<file path="src/rtl/reg_sbf_mon.sv">
// Single-bit-flip monitor for a load-enabled register: per-lane even parity with sticky status,
// first-failing-lane capture and a saturating event counter. Optional REG_SBF_INJECT_EN adds inj_i.
module reg_sbf_mon #(
    parameter int IN_WIDTH  = 32,
    parameter int N_LANES   = 4,
    parameter int CNT_WIDTH = 8,
    localparam int LANE_W   = IN_WIDTH / N_LANES,
    localparam int LIW      = (N_LANES > 1) ? $clog2(N_LANES) : 1
) (
    input  logic                 clk_i,
    input  logic                 rst_i,
    input  logic                 en_i,
    input  logic                 we_i,
    input  logic [IN_WIDTH-1:0]  regi_i,
    input  logic [IN_WIDTH-1:0]  rego_i,
    input  logic                 clr_i,
`ifdef REG_SBF_INJECT_EN
    input  logic [N_LANES-1:0]   inj_i,
`endif
    output logic                 error_o,
    output logic [N_LANES-1:0]   lane_err_o,
    output logic                 sticky_o,
    output logic [LIW-1:0]       first_lane_o,
    output logic [CNT_WIDTH-1:0] err_cnt_o
);

    typedef enum logic [1:0] {S_INIT, S_MON, S_ERR} state_t;

    state_t                r_state;
    state_t                w_state_nxt;
    logic                  r_valid;
    logic [N_LANES-1:0]    r_par;
    logic                  r_err_d;
    logic [LIW-1:0]        r_first;
    logic [CNT_WIDTH-1:0]  r_cnt;
    logic [N_LANES-1:0]    w_inj;
    logic [N_LANES-1:0]    w_mismatch;
    logic                  w_event;
    logic                  w_capture;

    function automatic logic [N_LANES-1:0] lane_parity(input logic [IN_WIDTH-1:0] v);
        logic [N_LANES-1:0] p;
        p = '0;
        for (int k = 0; k < N_LANES; k++) begin
            p[k] = ^v[k*LANE_W +: LANE_W];
        end
        return p;
    endfunction

    function automatic logic [LIW-1:0] lowest_lane(input logic [N_LANES-1:0] m);
        logic [LIW-1:0] idx;
        idx = '0;
        for (int k = N_LANES - 1; k >= 0; k--) begin
            if (m[k]) idx = LIW'(k);
        end
        return idx;
    endfunction

    function automatic logic [CNT_WIDTH-1:0] sat_inc(input logic [CNT_WIDTH-1:0] v);
        return (&v) ? v : v + CNT_WIDTH'(1);
    endfunction

`ifdef REG_SBF_INJECT_EN
    assign w_inj = inj_i;
`else
    assign w_inj = '0;
`endif

    // Parity capture follows the monitored register's load, regardless of enable or state
    always_ff @(posedge clk_i) begin
        if (rst_i) begin
            r_par   <= '0;
            r_valid <= 1'b0;
        end else if (we_i) begin
            r_par   <= lane_parity(regi_i) ^ w_inj;
            r_valid <= 1'b1;
        end
    end

    assign w_mismatch = {N_LANES{r_valid & en_i}} & (lane_parity(rego_i) ^ r_par);
    assign lane_err_o = w_mismatch;
    assign error_o    = |w_mismatch;
    assign w_event    = error_o & ~r_err_d;

    always_ff @(posedge clk_i) begin
        if (rst_i) begin
            r_state <= S_INIT;
        end else begin
            r_state <= w_state_nxt;
        end
    end

    always_comb begin
        w_state_nxt = r_state;
        case (r_state)
            S_INIT:  if (we_i) w_state_nxt = S_MON;
            S_MON:   if (error_o) w_state_nxt = S_ERR;
            S_ERR:   if (clr_i && !error_o) w_state_nxt = S_MON;
            default: w_state_nxt = S_INIT;
        endcase
    end

    always_comb begin
        sticky_o = (r_state == S_ERR);
    end

    // A clear that coincides with a live error re-arms the capture instead of zeroing it
    assign w_capture = error_o & ((r_state != S_ERR) | clr_i);

    always_ff @(posedge clk_i) begin
        if (rst_i) begin
            r_err_d <= 1'b0;
            r_first <= '0;
            r_cnt   <= '0;
        end else begin
            r_err_d <= error_o;
            if (w_capture) begin
                r_first <= lowest_lane(w_mismatch);
            end else if (clr_i) begin
                r_first <= '0;
            end
            if (clr_i) begin
                r_cnt <= w_event ? CNT_WIDTH'(1) : '0;
            end else if (w_event) begin
                r_cnt <= sat_inc(r_cnt);
            end
        end
    end

    assign first_lane_o = r_first;
    assign err_cnt_o    = r_cnt;

endmodule

</file>
<file path="config.mk">
export PLATFORM = ihp-sg13g2
export DESIGN_NAME = reg_sbf_mon
export DESIGN_NICKNAME = d
export VERILOG_FILES = /design/src/rtl/reg_sbf_mon.sv
export SDC_FILE = /design/constraint.sdc
export NUM_CORES = 1
export LEC_CHECK = 0
export BUFFER_PORTS_ARGS = -buffer_cell sg13g2_buf_2
export CORE_AREA = 24 24 125 128
export DETAILED_ROUTE_END_ITERATION = 7
export DIE_AREA = 0 0 149 152
export PLACE_DENSITY = 0.61
export SLEW_MARGIN = 20
export SYNTH_ARGS = -nofsm -noshare
export SYNTH_HDL_FRONTEND = slang
export SYNTH_SLANG_ARGS = --single-unit
</file>
<file path="constraint.sdc">
create_clock -name clk_i -period 1.25 [get_ports clk_i]
set_input_delay 0.125 -clock clk_i [delete_from_list [all_inputs] [get_ports clk_i]]
set_output_delay 0.125 -clock clk_i [all_outputs]
set_load 0.005 [all_outputs]
</file>
==> results of run 1 <==
## cells in the final DEF (no fill, tap or decap), types with 8 or more instances in the layout
master,count
nor2_1,17
inv_1,9
o21ai_1,8
dfrbpq_1,15
a21oi_1,8
nand2_1,11
tiehi,18
buf_1,26
xnor2_1,53
buf_2,82
## power by group
group	switching [mW]	internal (mW)
registers	0.0243	0.845
logic	0.315	0.442
clock network	0.138	0.152
total	0.476	1.44
## through the flow
step	utilization (%)	setup TNS (ns)
final	41.1	-0.361
after global routing	41.1	-1.06
after CTS	40.9	-0.0904
after detailed placement	38.3	-1.36
after global placement	38.3	-1.19
after floorplan	-	-0.557
## flip-flops by register name, indices dropped and copies added (netlist names)
signal and cells:
r_valid 1, r_par 4, r_err_d 1, first_lane_o 2
err_cnt_o 8, r_state 2
## layout make-up
cell class / count / share of cell area, %
Clock buffer: 5 / 1.78
Timing Repair Buffer: 116 / 27.3
Multi-Input combinational cell: 151 / 44.3
Clock inverter: 2 / 0.267
Sequential cell: 18 / 21.8
Inverter: 8 / 1.38
Tie cell: 18 / 3.21
## worst max-delay path by stage
stage               start           end  slack [ns]  cells after the start
4_1_cts         rego_i[5]  err_cnt_o[4]       -0.04                     10
2_1_floorplan  rego_i[25]  err_cnt_o[4]        -0.1                      7
3_5_place_dp    rego_i[0]    r_state[0]       -0.15                     10
6_report         r_par[0]  err_cnt_o[4]       -0.07                      9
3_3_place_gp    rego_i[0]  err_cnt_o[4]       -0.13                      9
5_1_grt          r_par[0]       error_o       -0.12                      8
## cell families after synthesis
| logic type | Yosys count | share of synthesized area, % |
|---|---|---|
| other cells | 1 | 0.264 |
| simple gates | 66 | 22.0 |
| buf+inv | 11 | 3.30 |
| compound gates | 19 | 6.53 |
| flops | 18 | 32.1 |
| mux | 6 | 4.16 |
| xor+xnor | 60 | 31.7 |
## metal layers
metal   share of wire [%]  GRT usage (%)  vias up
Metal5                  0              0        -
Metal4               0.76              0        0
Metal3                 53           8.63       11
Metal2                 46           9.09      618
Metal1                  -              -      867
## repair_timing
| action | 4_1_cts | 5_1_grt |
|---|---|---|
| setup endpoints to repair | 2 | 13 |
| setup buffers | 14 | 3 |
| hold endpoints to repair | 0 | 0 |
| gates resized for setup | 11 | 5 |
| pin swaps | 10 | 6 |
==> metrics.md, run 1 <==
| Metric | Value |
|---|---|
| CP Buf/Inv Count | 3 |
| Num CTS Buffers | 5 |
| Delay-heaviest family, CP | buffers and inverters |
| Final worst path period share | 105% |
| Crit end category | flop |
| Cell Area, Synth | 2750 sq um |
| Top FF cell, synth | dfrbpq_1 |
| Final hold slack | 0.113 ns |
| Wire per inst | 23.1 microns |
| CTS root buffer | buf_4 |
| Synth area leaders | dfrbpq_1 32%, xnor2_1 28%, nor2_1 5.0%, xor2_1 3.7%, nand2_1 3.2% |
| Max-fanout violation count | 0 |
| Pin count of the biggest net entering global routing | 9 |
| Crit Path Max Fanout | 4 |
| Reg-to-reg startpoint | r_par[0] |
| RSZ-0062 raised after global routing | yes |
| Yosys warns | 1 |
| Outcome | complete, but fails checks |
| Initial antenna violation count | 0 |
| Total global-route track usage | 4.44% |
| Die height | 152 microns |
| DRT antenna net count | 0 |
| Initial DRC Count | 55 |
| Share of layout cells above drive strength 1 | 35.2% |
| Type of the worst setup path | reg -> reg |
| Detailed Routing Iterations Pass 1 | 4 |
| Placed Cells | 301 |
| Placed Instance Area | 3800 sq um |
| Hold crit path type | in -> reg |
| Metal4 routed WL | 56 microns |
| CP Launch Type | flop |
| CP max-delay cell | dfrbpq_2 |
| Post-synth top area share | 32.1% |
| Post-route minimum period | 1.32 ns |
| Place WS | -0.152 ns |
| Taps Inserted | 0 |
| Mapped Cells | 181 |
| Sequential area share after synthesis | 32.1% |
| Max incr delay on CP | 0.19 ns |
| PortBufs | 84 |
| Row count | 26 |
| Register area | 887 sq um |
| Final hold violations | 0 |
| Post-synth top cells | 53 x xnor2_1, 19 x nor2_1, 18 x dfrbpq_1 |
| Worst Tran Pin Value | 0.196 ns |
| Hold EP | r_state[1] |
| Pwr Density | 470 nW/um^2 |
| Synthesis-to-layout area growth | 48.0% |
| Deepest clock path buffer count | 2 |
| Most used cell along the critical path | buf_8 |
| H-tree levels | 2 |
| Hold path depth | 2 |
| Most common cell in the netlist | xnor2_1 |
| Register bit total from synthesis | 18 |
| Vias | 1496 |
| CTS tree | built |
| Vias in the first global route | 1700 |
| Multi-input combinational cell area | 1800 sq um |
| Reg2reg path depth | 9 |
| Power consumption | 1.92 mW |
| CP cell instances | xnor2_1 -> buf_1 -> nor2b_2 -> mux2_2 -> nor4_2 -> buf_8 -> buf_8 -> or3_2 -> mux2_1 |
| Worst rel slew slack | 92.2% |
| Post-route insts no fill | 318 |
| Required @ worst endpoint | 1.32 ns |
| RePlAce Congestion | 0.590 |
| Final Max Tran Viols | 0 |
| Core area | 9910 sq um |
| Yosys cell types | 31 |
| # diodes | 0 |
| DR WL Metal3 | 3880 microns |
| Die area | 22600 sq um |
| Dpl hpwl | 6240 microns |
| Fin area | 4070 sq um |
| Clock Skew | 0.00589 ns |
| I/O pins | 85 |
| CP arrival | 1.39 ns |
| Effective utilization at floorplan | 27.8% |
| Number of remaining DRC errors | 0 |
| Final setup fails | 9 |
| Failing checks | negative setup slack |
| FILL cells | 649 |
| Fmax | 0.760 GHz |
| Post-Syn Area per Cell | 15.2 sq um |
| Hold_buf cts | 0 |
| Die Width | 149 microns |
| First-pass GRT wire length | 10900 microns |
| Wire length on Metal2 | 3400 microns |
| VDD IR max | 0.00463 V |
| Worst-Skew Late Latency | 0.19 ns |
| Final worst slack | -0.0661 ns |
| Total Nets Final | 387 |
| Worst-path clk slew | 0.04 ns |
| Drt via density | 4.70 |
| Clock sinks | 18 |
| FF-to-FF setup slack | -0.07 ns |
| Final WL | 7340 microns |
| HP Start | rst_i |
| R2r endpoint | err_cnt_o[4] |
| Grt total ovfl | 0 |
| Post-synth top area cell | dfrbpq_1 |
| Max-Cap Viols | 0 |
| Leak | 385 nW |
Power figures use the tool's default switching activity.
==> run 2, diff against run 1 <==
- BUFFER_PORTS_ARGS: -buffer_cell sg13g2_buf_2 -> -buffer_cell sg13g2_buf_1
==> run 2 against run 1 <==
Effect of this change: highest routed layer unchanged; clock skew shrank 0.0049 ns; first-iteration DRC count shrank 29%; the flow still finishes with violations (negative setup slack); total power grew 0.18%.
==> metrics.md, run 2 (synthesized netlist as in run 1, its figures left out) <==
| Metric | Value |
|---|---|
| Clock sinks | 18 (unchanged) |
| Core area | 9910 sq um (unchanged) |
| FILL cells | 644 (-0.77%) |
| Die height | 152 microns (unchanged) |
| Reg-to-reg startpoint | r_par[2] |
| Drt via density | 4.60 (-2.3%) |
| R2r endpoint | err_cnt_o[3] |
| Total global-route track usage | 4.15% (-0.29 points) |
| Post-route minimum period | 1.30 ns (-0.0182 ns) |
| Reg2reg path depth | 9 (unchanged) |
| CP arrival | 1.36 ns (-0.03 ns) |
| PortBufs | 84 (unchanged) |
| Wire per inst | 21.7 microns (-5.9%) |
| First-pass GRT wire length | 10200 microns (-6.1%) |
| Num CTS Buffers | 5 (unchanged) |
| Pwr Density | 487 nW/um^2 (+3.6%) |
| Worst-path clk slew | 0.04 ns (about the same) |
| Fmax | 0.770 GHz (+1.4%) |
| FF-to-FF setup slack | -0.05 ns (+0.02 ns) |
| Die Width | 149 microns (unchanged) |
| Final WL | 6890 microns (-6.2%) |
| # diodes | 0 (unchanged) |
| Initial antenna violation count | 0 (unchanged) |
| Initial DRC Count | 39 (-29%) |
| CTS root buffer | buf_4 |
| Vias in the first global route | 1626 (-4.4%) |
| Max-fanout violation count | 0 (unchanged) |
| Max-Cap Viols | 0 (unchanged) |
| Dpl hpwl | 6000 microns (-3.9%) |
| RePlAce Congestion | 0.610 (+3.3%) |
| Type of the worst setup path | reg -> reg |
| Die area | 22600 sq um (unchanged) |
| Placed Instance Area | 3660 sq um (-3.6%) |
| Clock Skew | 0.000985 ns (-0.00490 ns) |
| Vias | 1457 (-2.6%) |
| Final hold slack | 0.173 ns (+0.0591 ns) |
| Share of layout cells above drive strength 1 | 9.78% (-25 points) |
| Most used cell along the critical path | buf_8 |
| Effective utilization at floorplan | 27.8% (unchanged) |
| Final Max Tran Viols | 0 (unchanged) |
| DRT antenna net count | 0 (unchanged) |
| Wire length on Metal2 | 3210 microns (-5.6%) |
| CP cell instances | xnor2_1 -> nor2b_2 -> mux2_2 -> nor4_2 -> buf_8 -> buf_1 -> buf_8 -> o21ai_1 -> a21oi_1 |
| Crit end category | flop |
| CTS tree | built |
| VDD IR max | 0.00419 V (-9.6%) |
| Most frequent cells in the layout | 106 x buf_1, 53 x xnor2_1, 18 x tiehi |
| H-tree levels | 2 (unchanged) |
| I/O pins | 85 (unchanged) |
| Grt total ovfl | 0 (unchanged) |
| Synthesis-to-layout area growth | 43.2% |
| Number of remaining DRC errors | 0 (unchanged) |
| Pin count of the biggest net entering global routing | 9 (unchanged) |
| Worst rel slew slack | 91.8% (-0.40 points) |
| Taps Inserted | 0 (unchanged) |
| Leak | 391 nW (+1.7%) |
| CP Launch Type | flop |
| Worst Tran Pin Value | 0.206 ns (+0.00995 ns) |
| RSZ-0062 raised after global routing | yes |
| Metal4 routed WL | 49 microns (-13%) |
| Worst-Skew Late Latency | 0.19 ns (about the same) |
| HP Start | rst_i |
| Final setup fails | 8 (-1) |
| Deepest clock path buffer count | 2 (unchanged) |
| Hold path depth | 2 (unchanged) |
| Row count | 26 (unchanged) |
| Crit Path Max Fanout | 5 (+1) |
| Hold crit path type | in -> reg |
| Final hold violations | 0 (unchanged) |
| Final worst slack | -0.0479 ns (+0.0182 ns) |
| Final worst path period share | 104% (-1.5 points) |
| DR WL Metal3 | 3620 microns (-6.6%) |
| CP max-delay cell | dfrbpq_2 |
| Commonest non-fill, non-tap cell in the layout | buf_1 |
| Detailed Routing Iterations Pass 1 | 4 (unchanged) |
| Max incr delay on CP | 0.19 ns (about the same) |
| Largest register FFs | 8 (unchanged) |
| Total Nets Final | 386 (-0.26%) |
| Failing checks | negative setup slack |
| Hold EP | r_err_d |
| Outcome | complete, but fails checks |
| Hold_buf cts | 0 (unchanged) |
| Required @ worst endpoint | 1.31 ns (about the same) |
| Fin area | 3940 sq um (-3.3%) |
-- run 2: timing repair --
item / CTS / global route
resized for setup: 13 / 8
endpoints found under the setup margin: 1 / 12
setup buffers: 8 / 3
pin swaps: 10 / 7
-- run 2: how the worst max path moves through the flow --
stage | startpoint | end | slack (ns) | depth (start not counted)
3_5_place_dp | rego_i[25] | r_state[0] | -0.16 | 10
6_report | r_par[2] | err_cnt_o[3] | -0.05 | 9
4_1_cts | rego_i[5] | error_o | -0.03 | 9
3_3_place_gp | rego_i[0] | err_cnt_o[4] | -0.15 | 9
2_1_floorplan | rego_i[25] | err_cnt_o[4] | -0.1 | 7
5_1_grt | r_par[2] | err_cnt_o[5] | -0.12 | 9
-- run 2: area by class of cell --
type / count / area, sq um / share of cell area (%)
Sequential cell: 18 / 885 / 22.5
Timing Repair Buffer: 115 / 980 / 24.9
Clock inverter: 2 / 10.9 / 0.276
Tie cell: 18 / 131 / 3.32
Inverter: 8 / 56.2 / 1.43
Multi-Input combinational cell: 151 / 1800 / 45.8
Clock buffer: 5 / 72.6 / 1.84
-- run 2: per-stage QoR --
stage	cells	total power, mW	setup TNS [ns]	setup WS [ns]	util [%]
detailed placement	301	1.49	-1.40	-0.164	36.9
CTS	315	1.87	-0.182	-0.0325	39.0
global placement	301	1.48	-1.39	-0.151	36.9
global route	317	2.03	-0.968	-0.116	39.8
floorplan	198	1.25	-0.557	-0.0960	-
finish	317	1.92	-0.210	-0.0479	39.8
-- run 2: layer usage --
metal,GRT usage [%],part of all wire [%]
Metal5,0,0
Metal3,7.98,53
Metal4,0,0.71
Metal2,8.59,47
-- run 2: worst max-delay path, delay by kind of cell, from the launching register on --
family | cells | cell delay (ns)
XOR/XNOR | 1 | 0.14
buffers and inverters | 3 | 0.30
AO/OA/AOI/OAI | 2 | 0.14
flip-flops | 1 | 0.19
AND/OR/NAND/NOR | 2 | 0.27
multiplexers | 1 | 0.14
-- run 2: report_power, final --
group	internal, mW	total, mW	switching (mW)
combinational	0.453	0.764	0.311
clock	0.152	0.288	0.136
sequential	0.844	0.867	0.0227
==> run 3, diff against run 2 <==
- PLACE_DENSITY: 0.61 -> 0.56
==> run 3 against run 2 <==
Effect of this change: critical endpoint is now err_cnt_o[5]; the run still ends with negative setup slack unresolved; die area did not move; cell count rose by 2.5%; largest power group unchanged; cell area rose by 0.69%.
==> metrics.md, run 3 (synthesized netlist as in run 1, its figures left out) <==
| Metric | Value |
|---|---|
| Dpl hpwl | 6140 microns (+2.3%) |
| CP arrival | 1.38 ns (+0.02 ns) |
| Total Nets Final | 394 (+2.1%) |
| Grt total ovfl | 0 (unchanged) |
| Die Width | 149 microns (unchanged) |
| CP max-delay cell | or4_2 |
| Fin util | 40.0% (+0.27 points) |
| Final Max Tran Viols | 0 (unchanged) |
| Total global-route track usage | 4.16% (+0.018 points) |
| CP Buf/Inv Count | 4 (+1) |
| Outcome | complete, but fails checks |
| Die area | 22600 sq um (unchanged) |
| Drt via density | 4.69 (+2.0%) |
| Delay-heaviest family, CP | buffers and inverters |
| Final WL | 7110 microns (+3.3%) |
| Multi-input combinational cell area | 1800 sq um (-0.30%) |
| Die height | 152 microns (unchanged) |
| Crit Path Max Fanout | 4 (-1) |
| Failing checks | negative setup slack |
| Initial DRC Count | 38 (-2.6%) |
| Max incr delay on CP | 0.24 ns (+0.05 ns) |
| Fin area | 3970 sq um (+0.69%) |
| Placed Cells | 304 (+1.0%) |
| CTS root buffer | buf_4 |
| Leak | 380 nW (-2.9%) |
| Pwr Density | 485 nW/um^2 (-0.44%) |
| CP cell instances | xnor2_1 -> buf_1 -> nor2_1 -> mux2_1 -> nor4_2 -> buf_4 -> buf_1 -> buf_8 -> or4_2 -> o21ai_1 |
| PortBufs | 84 (unchanged) |
| Final hold violations | 0 (unchanged) |
| # diodes | 0 (unchanged) |
| Deepest clock path buffer count | 2 (unchanged) |
| Post-route insts no fill | 325 (+2.5%) |
| VDD IR max | 0.00485 V (+16%) |
| Pin count of the biggest net entering global routing | 9 (unchanged) |
| Fmax | 0.763 GHz (-0.92%) |
| Synthesis-to-layout area growth | 44.2% |
| Share of layout cells above drive strength 1 | 8.62% (-1.2 points) |
| Number of remaining DRC errors | 0 (unchanged) |
| Worst-Skew Late Latency | 0.19 ns (about the same) |
| Largest register FFs | 8 (unchanged) |
| Final worst slack | -0.0599 ns (-0.0120 ns) |
| Crit end category | flop |
| CP Launch Type | flop |
| Worst-path clk slew | 0.04 ns (about the same) |
| RePlAce Congestion | 0.559 (-8.3%) |
| I/O pins | 85 (unchanged) |
| H-tree levels | 2 (unchanged) |
| Clock sinks | 18 (unchanged) |
| Num CTS Buffers | 5 (unchanged) |
| Vias | 1524 (+4.6%) |
| Worst Tran Pin Value | 0.199 ns (-0.00653 ns) |
| Most used cell along the critical path | buf_1 |
| FF-to-FF setup slack | -0.06 ns (about the same) |
| FILL cells | 680 (+5.6%) |
| Vias in the first global route | 1615 (-0.68%) |
| Placed Instance Area | 3640 sq um (-0.59%) |
| Register area | 884 sq um (-0.20%) |
| Effective utilization at floorplan | 27.8% (unchanged) |
| Most frequent cells in the layout | 114 x buf_1, 53 x xnor2_1, 18 x nor2_1, 18 x tiehi, 17 x dfrbpq_1 |
| Worst rel slew slack | 92.1% (+0.26 points) |
| Type of the worst setup path | reg -> reg |
| CTS tree | built |
| Detailed Routing Iterations Pass 1 | 4 (unchanged) |
| Commonest non-fill, non-tap cell in the layout | buf_1 |
| DRT antenna net count | 0 (unchanged) |
| Wire per inst | 21.9 microns (+0.73%) |
| Setup_tns | -0.341 ns (-0.131 ns) |
| Clock Skew | 0.00435 ns (+0.00336 ns) |
| Final worst path period share | 105% (+0.96 points) |
| RSZ-0062 raised after global routing | yes |
| Max-Cap Viols | 0 (unchanged) |
| Taps Inserted | 0 (unchanged) |
| Max-fanout violation count | 0 (unchanged) |
| First-pass GRT wire length | 10300 microns (+0.21%) |
| Final setup fails | 9 (+1) |
| Required @ worst endpoint | 1.32 ns (about the same) |
| Row count | 26 (unchanged) |
| Hold crit path type | in -> reg |
| Initial antenna violation count | 0 (unchanged) |
| Core area | 9910 sq um (unchanged) |
| Post-route minimum period | 1.31 ns (+0.0120 ns) |
[run 3: path summary, 6_finish.rpt]
| path | to | cells past startpoint | from |
|---|---|---|---|
| min | r_par[0] | 3 | we_i |
| max | err_cnt_o[5] | 10 | r_par[1] |
| max reg2reg | err_cnt_o[5] | 10 | r_par[1] |
| min reg2reg | r_valid | 2 | r_valid |
[run 3: timing repair]
action                     in CTS  in global routing
setup buffers                  11                  4
setup endpoints to repair       4                 13
pin swaps                       7                  8
gates resized for setup         8                 10
hold buffers                    0                  0
[run 3: tightest hold or removal path, delay by kind of cell]
kind	cells	cell delay, ns
AND/OR/NAND/NOR	2	0.11
buffers and inverters	1	0.09
[run 3: area by class of cell]
class / instances / area share [%]
clock inverters: 2 / 0.274
repair buffers: 123 / 25.8
flip-flops and latches: 18 / 22.3
tie cells: 18 / 3.29
clock buffers: 5 / 1.83
inverters: 8 / 1.24
multi-input cells: 151 / 45.3
[run 3: through the flow]
stage / setup WS [ns] / hold WS (ns) / total power [mW]
after floorplan: -0.0960 / 0.235 / 1.25
after global placement: -0.208 / 0.283 / 1.43
after detailed placement: -0.226 / 0.288 / 1.44
after CTS: -0.0811 / 0.156 / 1.83
after global routing: -0.162 / 0.171 / 2.03
final: -0.0599 / 0.168 / 1.92
[run 3: power by group]
group	internal, mW	switching [mW]
sequential	0.843	0.0223
combinational	0.445	0.317
clock	0.152	0.144
[run 3: layer usage]
| layer | GRT usage [%] | routed length, microns |
|---|---|---|
| Metal5 | 0 | 0 |
| Metal4 | 0 | 42 |
| Metal3 | 7.81 | 3570 |
| Metal2 | 8.89 | 3500 |
